<file path="config.mk">
export PLATFORM = ihp-sg13g2
export DESIGN_NAME = keypad_encoder
export DESIGN_NICKNAME = d
export VERILOG_FILES = /design/src/rtl/keypad_encoder.sv
export SDC_FILE = /design/constraint.sdc
export NUM_CORES = 1
export LEC_CHECK = 0
export BUFFER_PORTS_ARGS = -buffer_cell sg13g2_buf_1
export CORE_AREA = 18 18 131 89
export DETAILED_ROUTE_END_ITERATION = 8
export DIE_AREA = 0 0 149 107
export HOLD_SLACK_MARGIN = 0.1
export PLACE_DENSITY = 0.76
export REMOVE_ABC_BUFFERS = 1
export SLEW_MARGIN = 20
export SYNTH_ARGS = -nofsm -noshare
export SYNTH_HDL_FRONTEND = slang
export SYNTH_SLANG_ARGS = --single-unit
</file>
<file path="constraint.sdc">
create_clock -name clk -period 1.7 [get_ports clk]
set_clock_uncertainty 0.15 [all_clocks]
set_input_delay 0.085 -clock clk [delete_from_list [all_inputs] [get_ports clk]]
set_output_delay 0.085 -clock clk [all_outputs]
set_load 0.02 [all_outputs]
</file>
<file path="src/rtl/keypad_encoder.sv">
// Keypad and start/stop button front end: synchronises and debounces raw inputs,
// turns a stable single key into a one-cycle BCD/one-hot strobe and the buttons into press pulses.
module keypad_encoder #(
  parameter int DB_CYCLES = 3
) (
  input  logic       clk,
  input  logic       clear,
  input  logic [9:0] keypad_raw,
  input  logic       startn_raw,
  input  logic       stopn_raw,
  output logic [3:0] digit,
  output logic       digit_valid,
  output logic [9:0] keypad,
  output logic       start_pulse,
  output logic       stop_pulse
);

  localparam logic [3:0] DB_W = 4'(DB_CYCLES);

  typedef enum logic [1:0] {
    S_IDLE,
    S_ARM,
    S_HELD,
    S_REL
  } key_state_t;

  logic [9:0] r_kp_s1;
  logic [9:0] r_kp_s2;

  key_state_t r_state;
  key_state_t w_state_next;
  logic [3:0] r_cnt;
  logic [3:0] w_cnt_next;
  logic [3:0] w_cnt_inc;
  logic [3:0] r_cand;
  logic [3:0] w_cand_next;
  logic [3:0] r_digit;
  logic [3:0] w_digit_next;
  logic       r_valid;
  logic       w_valid_next;

  logic [3:0] w_kp_count;
  logic [3:0] w_kp_idx;
  logic       w_kp_none;
  logic       w_kp_key;

  logic [1:0] w_btn_n_raw;
  logic [1:0] w_btn_rise;
  logic       r_start_pulse;
  logic       r_stop_pulse;

  always_ff @(posedge clk or posedge clear) begin
    if (clear) begin
      r_kp_s1 <= '0;
      r_kp_s2 <= '0;
    end else begin
      r_kp_s1 <= keypad_raw;
      r_kp_s2 <= r_kp_s1;
    end
  end

  // Classify the synchronised lines: none, exactly one key (with its index), or several.
  always_comb begin
    w_kp_count = '0;
    w_kp_idx   = '0;
    for (int i = 0; i < 10; i++) begin
      w_kp_count = w_kp_count + {3'b000, r_kp_s2[i]};
      if (r_kp_s2[i]) begin
        w_kp_idx = 4'(i);
      end
    end
  end

  assign w_kp_none = (w_kp_count == 4'd0);
  assign w_kp_key  = (w_kp_count == 4'd1);
  assign w_cnt_inc = (r_cnt >= DB_W) ? DB_W : r_cnt + 4'd1;

  always_ff @(posedge clk or posedge clear) begin
    if (clear) begin
      r_state <= S_IDLE;
      r_cnt   <= '0;
      r_cand  <= '0;
      r_digit <= '0;
      r_valid <= 1'b0;
    end else begin
      r_state <= w_state_next;
      r_cnt   <= w_cnt_next;
      r_cand  <= w_cand_next;
      r_digit <= w_digit_next;
      r_valid <= w_valid_next;
    end
  end

  always_comb begin
    w_state_next = r_state;
    w_cnt_next   = r_cnt;
    w_cand_next  = r_cand;
    w_digit_next = r_digit;
    w_valid_next = 1'b0;
    case (r_state)
      S_IDLE: begin
        if (w_kp_key) begin
          w_state_next = S_ARM;
          w_cand_next  = w_kp_idx;
          w_cnt_next   = 4'd1;
        end
      end
      S_ARM: begin
        if (w_kp_key && (w_kp_idx == r_cand)) begin
          if (w_cnt_inc >= DB_W) begin
            w_state_next = S_HELD;
            w_digit_next = r_cand;
            w_valid_next = 1'b1;
            w_cnt_next   = '0;
          end else begin
            w_cnt_next = w_cnt_inc;
          end
        end else if (w_kp_key) begin
          w_cand_next = w_kp_idx;
          w_cnt_next  = 4'd1;
        end else begin
          w_state_next = S_IDLE;
          w_cnt_next   = '0;
        end
      end
      S_HELD: begin
        if (w_kp_none) begin
          w_state_next = S_REL;
          w_cnt_next   = 4'd1;
        end
      end
      S_REL: begin
        // Any activity during release is bounce: go back to HELD so no second strobe can occur.
        if (w_kp_none) begin
          if (w_cnt_inc >= DB_W) begin
            w_state_next = S_IDLE;
            w_cnt_next   = '0;
          end else begin
            w_cnt_next = w_cnt_inc;
          end
        end else begin
          w_state_next = S_HELD;
          w_cnt_next   = '0;
        end
      end
      default: begin
        w_state_next = S_IDLE;
        w_cnt_next   = '0;
      end
    endcase
  end

  assign w_btn_n_raw = {stopn_raw, startn_raw};

  for (genvar gi = 0; gi < 2; gi++) begin : g_btn
    logic       r_s1;
    logic       r_s2;
    logic       r_lvl;
    logic [3:0] r_bcnt;
    logic [3:0] w_binc;
    logic       w_pressed;
    logic       w_differs;

    assign w_pressed      = ~r_s2;
    assign w_differs      = (w_pressed != r_lvl);
    assign w_binc         = (r_bcnt >= DB_W) ? DB_W : r_bcnt + 4'd1;
    assign w_btn_rise[gi] = w_differs & w_pressed & (w_binc >= DB_W);

    always_ff @(posedge clk or posedge clear) begin
      if (clear) begin
        r_s1   <= 1'b1;
        r_s2   <= 1'b1;
        r_lvl  <= 1'b0;
        r_bcnt <= '0;
      end else begin
        r_s1 <= w_btn_n_raw[gi];
        r_s2 <= r_s1;
        if (w_differs) begin
          if (w_binc >= DB_W) begin
            r_lvl  <= w_pressed;
            r_bcnt <= '0;
          end else begin
            r_bcnt <= w_binc;
          end
        end else begin
          r_bcnt <= '0;
        end
      end
    end
  end

  // Stop wins a same-cycle tie; start's level still flips, so that press is consumed.
  always_ff @(posedge clk or posedge clear) begin
    if (clear) begin
      r_start_pulse <= 1'b0;
      r_stop_pulse  <= 1'b0;
    end else begin
      r_start_pulse <= w_btn_rise[0] & ~w_btn_rise[1];
      r_stop_pulse  <= w_btn_rise[1];
    end
  end

  for (genvar gi = 0; gi < 10; gi++) begin : g_onehot
    assign keypad[gi] = r_valid & (r_digit == 4'(gi));
  end

  assign digit       = r_digit;
  assign digit_valid = r_valid;
  assign start_pulse = r_start_pulse;
  assign stop_pulse  = r_stop_pulse;

endmodule

</file>
# Word-level counts from Yosys, hierarchy flattened
# Index checks and enable logic that the tools add are counted.
# totals
inputBits,14
wordCells,123
reg_bits,51
out_inout_bits,17
# op_classes
eq_ne,22
muxes,37
add_sub_neg,12
order_cmp,6
reduce_logical,11
bitwise_logic,18
# op_table
cell,n
$mux 4,22
$add 4x1->4,6
$ge 4x2->1 const B,6
$eq 4x3->1 const B,4
$pmux 4 s4,1
$and 1x1->1,15
$mux 2,7
$add 4x1->4 const B,3
$ne 3x3->1 const B,3
$eq 4x1->1 const B,2
$eq 4x2->1 const B,2
$eq 4x4->1 const B,2
$logic_not 4->1,2
$pmux 2 s4,1
$pmux 4 s2,1
$reduce_and 2->1,4
$ne 2x2->1 const B,3
$mux 1,5
$reduce_and 5->1,1
$add 3x1->4,1
$eq 2x2->1 const B,2
$eq 4x4->1,1
$add 2x1->3,1
$not 1->1,3
7 further kinds,8

# Depth between registers and ports, before layout
# Gate-level depths: netlist of the first run.
# logic_depth
word_depth,13
depth_mapped,9
ltp_nobuf,7

# Worst setup path before layout of the first run
# OpenSTA, ideal clock, no wires.
# synth_timing
path_kind,reg-to-reg
start,register r_kp_s2[1]
end,register r_digit[2] (netlist: digit[2])
arrival_ns,1.436
synth_period_minus_slack_ns,1.707
setup_ns,0.120
path_slack_ns,-0.007
n_path_buf,2
path_stages_with_launch,10
required_ns,1.430
path_cell_list,dfrbpq_1 or2_1 a21o_1 buf_1 a221oi_1 nor2_1 a221oi_1 buf_2 nand3_1 mux2_1
# synth_between
elab_chain_cells,12
elab_cells_between_ends,22
cone_classes,add/sub (9); eq/ne (2); mux (9); reduce/logical (2)
# synth_rtl
item,line,source
"start, declared",28,logic [9:0] r_kp_s2;
"start signal, assigned",58,r_kp_s2 <= r_kp_s1;
$add 1x1->2 / $mux 1 (equally long branches),"67, 68",
$add 2x1->3 / $mux 4 (equally long branches),"67, 68",
$add 3x1->4 / $mux 4 (equally long branches),"67, 68",
$add 4x1->4 / $mux 4 (equally long branches) (6 in a row),"67, 68",
$eq 4x1->1 / $eq 4x4->1 (equally long branches),"75, 109",
$logic_and 1x1->1 *,109,if (w_kp_key && (w_kp_idx == r_cand)) begin
$reduce_and 3->1 (no line) *,n/a,
"end signal, assigned",89,r_digit <= w_digit_next;
"end, declared",37,logic [3:0] r_digit;
# Mark *: on every way between the ends. The rest lies on a longest branch, timed or not.
# A chain may end at the register's enable or synchronous reset.

# Final worst setup path of the first run
# layout_timing
start,register r_kp_s2[0]
end,register r_cand[0]
# layout_between
elab_chain_cells,13
elab_cells_between_ends,16
cone_classes,add/sub (9); eq/ne (2); mux (3); reduce/logical (2)
# layout_rtl
item,line,source
$add 1x1->2 *,67,"w_kp_count = w_kp_count + {3'b000, r_kp_s2[i]};"
$add 2x1->3 *,67,
$add 3x1->4 *,67,
$add 4x1->4 * (6 in a row),67,
$eq 4x1->1 *,75,assign w_kp_key = (w_kp_count == 4'd1);
$mux 4 / $logic_and 1x1->1 (equally long branches),n/a,
$mux 4 / $ne 2x2->1 (equally long branches),n/a,
$pmux 4 s2 / $reduce_and 2->1 (equally long branches),n/a,
"end signal, assigned",88,r_cand <= w_cand_next;
"end, declared",35,logic [3:0] r_cand;
# Mark *: on every way between the ends. The rest lies on a longest branch, timed or not. The select of a mux whose other input is x is not followed.

==> results.ini, run 1 <==
[place]
place_hpwl_mm=4.33
gp_congestion=0.490
port_buffers=30
placed_area_um2=4060
dpl.cell_count=243
place_ws_ps=-3.45

[yosys]
yosysWarnings=1
ys_seq_area_share_pct=59.1
ys_top_cells_by_area=dfrbpq_1 (59%), mux2_1 (4.9%), xnor2_1 (3.9%)
netlist_area_um2=3730
synthCells=197
postSynthAreaPerCell_um2=18.9
yosys.area.top_type=dfrbpq_1
synth_top_area_share_pct=59.1
ys_ff_latch=45
synth_cell_type_count=26

[drt]
drc=0
viasPerCell=5.71
vias=1649
drt-total-wl_mm=5.86
route.antenna.remaining_nets=0
dr.pass1.iters=4
drt_iter0_markers=137
wl_per_cell_um=20.3

[die]
die-area_um2=15900
fp-row-count=18
initial_utilization_pct=48.8
io_pins=31
die_h_um=107
tap_cells=0
core_area_um2=7640
die_w_um=149

[timing]
whs_ps=107
fmax_mhz=606
fin_setup_tns_ps=0
period_minus_slack_ps=1650
drv_fanout=0
drv_slew=0
period_share_pct=97.1
rsz0062_at_grt=true
finalHoldViolCount=0
worstMarginPinSlew_ps=327
final-setup-viol-count=0
postLayoutSetupSlackWorst_ps=49.3
slew_headroom_pct=87.0

[final_layout]
seqCellArea_um2=2210
fin_nets=302
final_area_um2=4710
stdcell_count=289
most-common-layout-cells=buf_1 (55), dfrbpq_1 (42), dlygate4sd3_1 (25), inv_1 (20), nor3_1 (14)
final_common_cell=buf_1
utilization_pct=61.6
fillerInstances=376
drive_above_1_share_pct=6.92
syn_to_final_growth_pct=26.3
diodes=0
multi_input_area_um2=1430

[critical_path]
reg2reg_from=r_kp_s2[0]
crit_type=flop to flop
r2r_cells=8
path_common_cell=a221oi_1
crit_chain=xnor2_1 -> a21o_2 -> a221oi_1 -> nor2_1 -> a221oi_1 -> buf_2 -> buf_1 -> mux2_1
critPathTopFamily=compound AO/OA/AOI/OAI gates
cp_slowest_cell=dfrbpq_2
worstPathRequired_ps=1670
start_kind=flop
endpoint_kind=flop
ff2ff_setup_slack_ps=50
cp_num_buf_inv=2
cpPeakStageDelay_ps=210
critPathMaxFanout=6
r2r_end=r_cand[0]
arrival_ps=1620

[run]
max_cap_violations=0

[global_route]
grtUsagemetal3_pct=10.1
use_metal2_pct=12.7
busiest_layer=Metal2
grt_util_metal4_pct=0
antenna_found_initial=0
grt_max_degree=9
gr-total-overflow=0
grt_pass1_wl_mm=9.94
grt_pass1_vias=1728
track_usage_pct=5.63

[clock_tree]
htree_levels=3
clkLatencyLatePin_ps=230
cts_root_buf=buf_4
path_clk_slew_ps=40
cts_tree=done
clk_path_buf_depth=2
cts.sink_count=45
cts_buffers=9

[run_status]
status=complete, no violations

[worst_hold_path]
hp-start=g_btn[1].r_bcnt[0]
holdPathEnd=g_btn[1].r_bcnt[0]
hp-class=flop to flop
whs_path_depth=1

[power]
vdd_drop_max_mv=5.65
p_per_area_nw_per_um2=513
leakage_nw=216
power_mw=2.41

state kept, by name (all words and copies together) (netlist names), 4 cells and up:
| signal | cells |
|---|---|
| g_btn.r_bcnt | 4 |
| r_kp_s2 | 10 |
| digit | 4 |
| r_cand | 4 |
| r_kp_s1 | 10 |
worst max path at each step:
stage	startpoint	end	depth (start not counted)
floorplan	r_kp_s2[5]	digit[2]	7
CTS	r_kp_s2[0]	digit[3]	8
global placement	r_kp_s2[0]	r_cand[1]	8
detailed placement	r_kp_s2[0]	r_cand[1]	8
global route	r_kp_s2[0]	digit[0]	8
finish	r_kp_s2[0]	r_cand[0]	8
report_power, final:
group	internal [mW]	switching, mW
Sequential	1.61	0.0711
Combinational	0.174	0.147
Clock	0.199	0.217
worst register-to-register path, stage delays in order (launching register included):
cell and delay, ps:
dfrbpq_2 210, xnor2_1 130, a21o_2 190, a221oi_1 200, nor2_1 80, a221oi_1 190, buf_2 150, buf_1 80
mux2_1 160
synthesized netlist by cell type:
cell / n
mux2_1: 10
a22oi_1: 2
nor4_1: 5
a21oi_1: 9
and2_1: 3
xnor2_1: 10
nor2_1: 11
a21o_1: 5
and3_1: 1
or2_1: 9
dfrbpq_1: 45
nor3_1: 14
buf_2: 2
nor2b_1: 3
and4_1: 1
inv_1: 17
nand2b_1: 8
nand3_1: 5
buf_1: 1
xor2_1: 2
or3_1: 3
o21ai_1: 11
a221oi_1: 5
nand2_1: 10
nand4_1: 3
nand3b_1: 2
repair_timing:
| action | CTS | global route |
|---|---|---|
| setup buffers | 0 | 9 |
| hold buffers | 25 | 0 |
| resized for setup | 1 | 10 |
| pin swaps | 0 | 9 |
| setup endpoints to repair | 3 | 13 |
| hold endpoints to repair | 26 | 0 |
| cloned | 0 | 0 |
metal layers:
layer,wire [µm],up-vias
Metal1,-,901
Metal4,111,0
Metal5,0,-
Metal2,2930,721
Metal3,2820,27
final cells by class:
class                   count  share of cell area [%]
inverters                  17                    1.96
multi-input cells         132                    30.3
clock inverters             3                   0.347
flip-flops and latches     45                    46.9
clock buffers               9                    2.77
repair buffers             83                    17.7
logic make-up (layout without fill, tap and decap cells):
group | count (synthesis) | in the layout | share of synthesized area [%]
AOI/OAI and AO/OA | 32 | 32 | 9.10
xor gates and xnor gates | 12 | 12 | 4.67
buffers and inverters | 20 | 112 | 3.16
DFF | 45 | 45 | 59.1
muxes | 10 | 10 | 4.87
and+or+nand+nor | 78 | 78 | 19.1
(Power assumes the default switching activity.)
==> run 2: changes to the inputs <==
Settings changed: ABC_AREA set to 1, CORE_AREA 18 18 131 89 to 18 18 129 88, DIE_AREA 0 0 149 107 to 0 0 147 106.
==> run 2 against run 1 <==
Net effect:
- the flow now finishes with violations (negative setup slack)
- sequential share of layout area is 0.36 points higher
- final cell count is 8.7% higher
- clock-buffer cell count stayed put
- worst hold slack worse by 3.3 ps
- non-clock buffer count is 13 higher
- core utilization is 0.59 points higher
- critical endpoint is now r_cnt[0]
- register-to-register slack worse by 110 ps
- total power is 0.68% higher
==> results.ini, run 2 <==
[critical_path]
reg2reg_from=r_kp_s2[1]
ff2ff_setup_slack_ps=-60  ; -110 ps
start_kind=flop
worstPathRequired_ps=1660  ; about the same
critPathMaxFanout=4  ; -2
r2r_end=r_cnt[0]
cpPeakStageDelay_ps=200  ; about the same
crit_type=flop to flop
r2r_cells=18  ; +10
path_common_cell=buf_1
cp_slowest_cell=dfrbpq_2
endpoint_kind=flop
arrival_ps=1720  ; +100 ps
crit_chain=inv_4 -> nand2_2 -> buf_1 -> buf_1 -> nand3_1 -> nand4_1 -> nor2b_1 -> o21ai_1 -> nand2b_1 -> inv_1 -> nand2_1 -> nor2_2 -> buf_1 -> nand3_1 -> buf_2 -> nor2_2 -> inv_1 -> o21ai_1

[die]
fp-row-count=18  ; unchanged
tap_cells=0  ; unchanged
io_pins=31  ; unchanged
die-area_um2=15600  ; -2.3%
initial_utilization_pct=47.6  ; -1.2 points
die_h_um=106  ; -0.93%
core_area_um2=7510  ; -1.7%
die_w_um=147  ; -1.3%

[yosys]
synth_cell_type_count=21  ; -19%
synthCells=207  ; +5.1%
ys_seq_area_share_pct=61.6  ; +2.5 points
netlist_area_um2=3580  ; -4.1%
synth_ff_type=dfrbpq_1
synth_top_area_share_pct=61.6  ; +2.5 points
postSynthAreaPerCell_um2=17.3  ; -8.7%
muxShareOfSynthArea_pct=0  ; -4.9 points
synth_compound_area_share_pct=6.44  ; -2.7 points
synth_comb_area_leader=simple AND/OR/NAND/NOR gates
synth_xor_area_share_pct=2.03  ; -2.6 points
ys_ff_latch=45  ; unchanged
yosysWarnings=1  ; unchanged
yosys.area_share.simple_pct=24.3  ; +5.2 points
yosys.area.top_type=dfrbpq_1
synth_common_cells=dfrbpq_1 (45), inv_1 (30), nand2_1 (30), nand3_1 (20), o21ai_1 (20)
ys_top_cells_by_area=dfrbpq_1 (62%), nand2_1 (6.1%), nand3_1 (5.1%)
post-synth-top-count-cell=dfrbpq_1

[run_status]
violations=negative setup slack
status=finished with violations

[drt]
viasPerCell=5.22  ; -8.5%
drt-total-wl_mm=5.62  ; -4.1%
drc=0  ; unchanged
wl_per_cell_um=17.9  ; -12%
drt_iter0_markers=81  ; -41%
dr.pass1.iters=4  ; unchanged
route.antenna.remaining_nets=0  ; unchanged
vias=1640  ; -0.55%

[clock_tree]
cts_buffers=9  ; unchanged
cts_tree=done
clkLatencyLatePin_ps=230  ; about the same
cts.sink_count=45  ; unchanged
clk_path_buf_depth=2  ; unchanged
path_clk_slew_ps=40  ; about the same
htree_levels=3  ; unchanged
cts_root_buf=buf_4

[timing]
worstMarginPinSlew_ps=246  ; -81.4 ps
slew_headroom_pct=90.2  ; +3.2 points
whs_ps=104  ; -3.32 ps
fin_setup_tns_ps=-489  ; -489 ps
finalHoldViolCount=0  ; unchanged
rsz0062_at_grt=true
drv_fanout=0  ; unchanged
postLayoutSetupSlackWorst_ps=-61.0  ; -110 ps
period_share_pct=104  ; +6.5 points
final-setup-viol-count=13  ; +13
drv_slew=0  ; unchanged
period_minus_slack_ps=1760  ; +110 ps
fmax_mhz=568  ; -6.3%

[power]
p_per_area_nw_per_um2=520  ; +1.5%
vdd_drop_max_mv=6.29  ; +11%
pwr-share-seq_pct=69.8  ; +0.3 points
power_mw=2.43  ; +0.68%
p_switching_mw=0.449  ; +3.4%
comb_power_share_pct=13.0  ; -0.3 points
swShare_pct=18.5  ; +0.48 points
leakage_nw=205  ; -5.0%
p_int_mw=1.98  ; about the same
pwr-share-clk_pct=17.3  ; about the same

[final_layout]
drive_above_1_share_pct=12.7  ; +5.8 points
top_regs=r_kp_s1: 10 flops, r_kp_s2: 10 flops
multi_input_area_um2=1200  ; -16%
diodes=0  ; unchanged
final_common_cell=buf_1
fin_nets=327  ; +8.3%
stdcell_count=314  ; +8.7%
utilization_pct=62.2  ; +0.59 points
most-common-layout-cells=buf_1 (69), dfrbpq_1 (42), inv_1 (32), nand2_1 (26), dlygate4sd3_1 (25)
seqCellArea_um2=2210  ; unchanged
syn_to_final_growth_pct=30.7
final_area_um2=4670  ; -0.77%
fillerInstances=386  ; +2.7%

[global_route]
grt_pass1_vias=1708  ; -1.2%
grt_max_degree=9  ; unchanged
antenna_found_initial=0  ; unchanged
gr-total-overflow=0  ; unchanged
grt_pass1_wl_mm=9.61  ; -3.3%
track_usage_pct=5.52  ; -0.10 points

[place]
gp_congestion=0.490  ; +0.10%
place_hpwl_mm=3.90  ; -9.8%
placed_area_um2=4010  ; -1.3%
dpl.cell_count=267  ; +9.9%
place_ws_ps=-33.8  ; -30.4 ps
port_buffers=30  ; unchanged

[worst_hold_path]
whs_path_depth=1  ; unchanged
hp-class=flop to flop
holdPathEnd=g_btn[1].r_bcnt[0]
hp-start=g_btn[1].r_bcnt[0]

[run]
max_cap_violations=0  ; unchanged

[run 2: metal layers]
metal,up-vias,GRT usage (%),wire [µm]
Metal1,918,-,-
Metal4,0,0,77
Metal3,14,9.25,2660
Metal5,-,0,0
Metal2,708,13.4,2880
[run 2: power by group through the flow]
stage / sequential, mW / clock [mW] / combinational (mW)
3_5_place_dp: 1.71 / 0 / 0.268
6_report: 1.70 / 0.420 / 0.315
5_1_grt: 1.71 / 0.474 / 0.358
2_1_floorplan: 1.70 / 0 / 0.199
3_3_place_gp: 1.70 / 0 / 0.263
4_1_cts: 1.69 / 0.433 / 0.307
[run 2: logic make-up (layout without fill, tap and decap cells)]
logic type,after synthesis,in the layout
AOI/OAI and AO/OA,25,25
xor gates and xnor gates,5,5
buffers and inverters,34,141
DFF,45,45
and+or+nand+nor,98,98
[run 2: what timing repair did]
item	in CTS	in global routing
resized for setup	8	5
endpoints found under the hold margin	25	0
cloned	0	0
hold buffers	25	0
pin swaps	7	9
setup buffers	3	7
endpoints found under the setup margin	13	13
[run 2: how the worst max path moves through the flow]
stage                          start         end  slack, ps  cells past startpoint
after floorplan           r_kp_s2[1]    digit[0]         80                     16
after global placement    r_kp_s2[1]   r_cand[0]         -3                     16
after detailed placement  r_kp_s2[1]  r_state[0]        -30                     17
after CTS                 r_kp_s2[1]    r_cnt[0]        -10                     18
after global routing      r_kp_s2[1]    r_cnt[0]       -240                     18
final                     r_kp_s2[1]    r_cnt[0]        -60                     18
[run 2: area by class of cell]
type	instances	share of cell area [%]
Clock buffer	9	2.80
Sequential cell	45	47.3
Timing Repair Buffer	96	19.8
Inverter	33	4.08
Clock inverter	3	0.349
Multi-Input combinational cell	128	25.7
[run 2: worst max-delay path: cells and delay by family, from the launching register on]
kind                   cells  cell delay [ps]
AND/OR/NAND/NOR            9              690
buffers and inverters      7              450
flip-flops                 1              200
AO/OA/AOI/OAI              2              130
==> run 3: changes to the inputs <==
Settings changed: CORE_AREA 18 18 129 88 to 20 20 131 90, DIE_AREA 0 0 147 106 to 0 0 151 110, SETUP_SLACK_MARGIN set to 0.15.
==> run 3 against run 2 <==
Net effect:
- the flow still finishes with violations (negative setup slack)
- routed wire length increased by 3.1%
- cell area decreased by 0.97%
- via count decreased by 1.3%
- first-iteration DRC count increased by 26%
- clock-buffer cell count unchanged
- worst hold slack got worse by 1.4 ps
- core utilization increased by 3.0 points
- maximum frequency decreased by 0.24%
==> results.ini, run 3 (synthesis results as in run 2) <==
[run_status]
status=finished with violations
violations=negative setup slack

[critical_path]
critPathTopFamily=simple AND/OR/NAND/NOR gates
worstPathRequired_ps=1660  ; about the same
cp_num_buf_inv=3  ; -4
start_kind=flop
endpoint_kind=flop
r2r_cells=20  ; +2
r2r_end=r_state[1]
cpPeakStageDelay_ps=200  ; about the same
arrival_ps=1730  ; about the same
crit_start=r_kp_s2[1]
crit_chain=inv_2 -> nand2_2 -> nand3_1 -> nand2_2 -> nand2_2 -> nand2_2 -> nand2_2 -> nand2_2 -> nand2_2 -> nand2_1 -> nand2_2 -> nand2_2 -> nand2_2 -> nand2_2 -> nand4_1 -> buf_2 -> buf_1 -> nand2_1 -> nand3_1 -> nand2_1
reg2reg_from=r_kp_s2[1]
cp_slowest_cell=dfrbpq_2
critPathMaxFanout=3  ; -1
crit_type=flop to flop
critical_path_depth=20  ; +2
ff2ff_setup_slack_ps=-70  ; about the same
crit_path_end=r_state[1]
path_common_cell=nand2_2

[global_route]
antenna_found_initial=0  ; unchanged
grt_pass1_vias=1637  ; -4.2%
busiest_layer=Metal2
grtUsagemetal3_pct=8.43  ; -0.81 points
grt_pass1_wl_mm=9.81  ; +2.1%
grt_max_degree=9  ; unchanged
grt_util_metal4_pct=0  ; unchanged
use_metal2_pct=13.0  ; -0.42 points
track_usage_pct=5.25  ; -0.28 points
gr-total-overflow=0  ; unchanged

[drt]
drc=0  ; unchanged
vias=1619  ; -1.3%
wl_metal2_mm=2.97  ; +2.9%
drt_iter0_markers=102  ; +26%
route.antenna.remaining_nets=0  ; unchanged
wl_per_cell_um=19.0  ; +6.1%
dr.pass1.iters=4  ; unchanged
viasPerCell=5.31  ; +1.6%
metal3_length_mm=2.67  ; +0.23%
drt-total-wl_mm=5.80  ; +3.1%
dr_wl_metal4_um=160  ; +110%

[place]
gp_congestion=0.506  ; +3.3%
dpl.cell_count=260  ; -2.6%
port_buffers=30  ; unchanged
place_hpwl_mm=4.02  ; +2.9%

[clock_tree]
cts_root_buf=buf_4
htree_levels=3  ; unchanged
clkLatencyLatePin_ps=230  ; about the same
path_clk_slew_ps=40  ; about the same
cts.sink_count=45  ; unchanged
cts_tree=done
cts_buffers=9  ; unchanged
clk_path_buf_depth=2  ; unchanged

[die]
die_h_um=110  ; +3.8%
tap_cells=0  ; unchanged
core_area_um2=7090  ; -5.6%
die-area_um2=16600  ; +6.6%
initial_utilization_pct=50.4  ; +2.8 points
fp-row-count=17  ; -1
die_w_um=151  ; +2.7%
io_pins=31  ; unchanged

[timing]
fmax_mhz=566  ; -0.24%
finalHoldViolCount=0  ; unchanged
whs_ps=103  ; -1.38 ps
final-setup-viol-count=13  ; unchanged
rsz0062_at_grt=true
fin_setup_tns_ps=-528  ; -38.2 ps
slew_headroom_pct=90.6  ; +0.36 points
drv_slew=0  ; unchanged
period_minus_slack_ps=1770  ; +4.30 ps
drv_fanout=0  ; unchanged
period_share_pct=104  ; +0.25 points
postLayoutSetupSlackWorst_ps=-65.3  ; -4.30 ps
worstMarginPinSlew_ps=237  ; -9.05 ps

[final_layout]
most-common-layout-cells=buf_1 (57), dfrbpq_1 (40), inv_1 (32), dlygate4sd3_1 (25), nand2_2 (22)
diodes=0  ; unchanged
utilization_pct=65.2  ; +3.0 points
syn_to_final_growth_pct=29.4
top_regs=r_kp_s1: 10 flops, r_kp_s2: 10 flops
final_common_cell=buf_1
seqCellArea_um2=2210  ; +0.16%
stdcell_count=305  ; -2.9%
drive_above_1_share_pct=15.7  ; +3.0 points
fillerInstances=341  ; -12%
multi_input_area_um2=1210  ; +0.76%
fin_nets=318  ; -2.8%

[run]
max_cap_violations=0  ; unchanged

[power]
power_mw=2.44  ; +0.45%
leakage_nw=185  ; -9.7%
p_per_area_nw_per_um2=527  ; +1.4%
vdd_drop_max_mv=7.93  ; +26%

[worst_hold_path]
hp-class=flop to flop

[run 3: area by class of cell]
type,count,area share (%)
flip-flops and latches,45,47.8
multi-input cells,128,26.1
repair buffers,87,18.9
inverters,33,4.04
clock buffers,9,2.82
clock inverters,3,0.353
[run 3: worst min path at each step]
stage	to	startpoint	depth (start not counted)	slack, ps
2_1_floorplan	r_kp_s1[0]	keypad_raw[0]	0	-30
3_3_place_gp	r_kp_s1[8]	keypad_raw[8]	1	20
3_5_place_dp	r_kp_s1[8]	keypad_raw[8]	1	20
4_1_cts	g_btn[1].r_bcnt[0]	g_btn[1].r_bcnt[0]	1	110
5_1_grt	g_btn[1].r_bcnt[0]	g_btn[1].r_bcnt[0]	1	120
6_report	g_btn[1].r_bcnt[0]	g_btn[1].r_bcnt[0]	1	100
[run 3: per-layer routing]
layer   share of wire, %  vias to the layer above
Metal2                51                      694
Metal1                 -                      900
Metal5                 0                        -
Metal3                46                       25
Metal4               2.8                        0
[run 3: worst register-to-register path, stage by stage, from the launching register on]
cell      delay [ps]
dfrbpq_2         200
inv_2             30
nand2_2           40
nand3_1          120
nand2_2           60
nand2_2           70
nand2_2           50
nand2_2           60
nand2_2           50
nand2_2           70
nand2_1           70
nand2_2           80
nand2_2           50
nand2_2           50
nand2_2           50
nand4_1          120
buf_2            120
buf_1             60
nand2_1           30
nand3_1           80
nand2_1           40
[run 3: timing repair]
| item | in CTS | in global routing |
|---|---|---|
| cloned | 0 | 0 |
| setup buffers | 6 | 2 |
| resized for setup | 13 | 6 |
| endpoints found under the hold margin | 27 | 0 |
| setup endpoints to repair | 13 | 13 |
| pin swaps | 10 | 8 |
| hold buffers | 25 | 0 |
[run 3: power breakdown]
part | internal [mW] | switching [mW] | total [mW]
Combinational | 0.156 | 0.165 | 0.321
Sequential | 1.62 | 0.0780 | 1.70
Clock | 0.200 | 0.219 | 0.419
Total | 1.98 | 0.462 | 2.44
[run 3: metrics by stage]
step,area [µm²],setup slack (ps)
2_1_floorplan,3560,83.6
3_3_place_gp,3960,6.30
3_5_place_dp,3960,-43.3
4_1_cts,4600,-18.8
5_1_grt,4630,-231
6_report,4630,-65.3
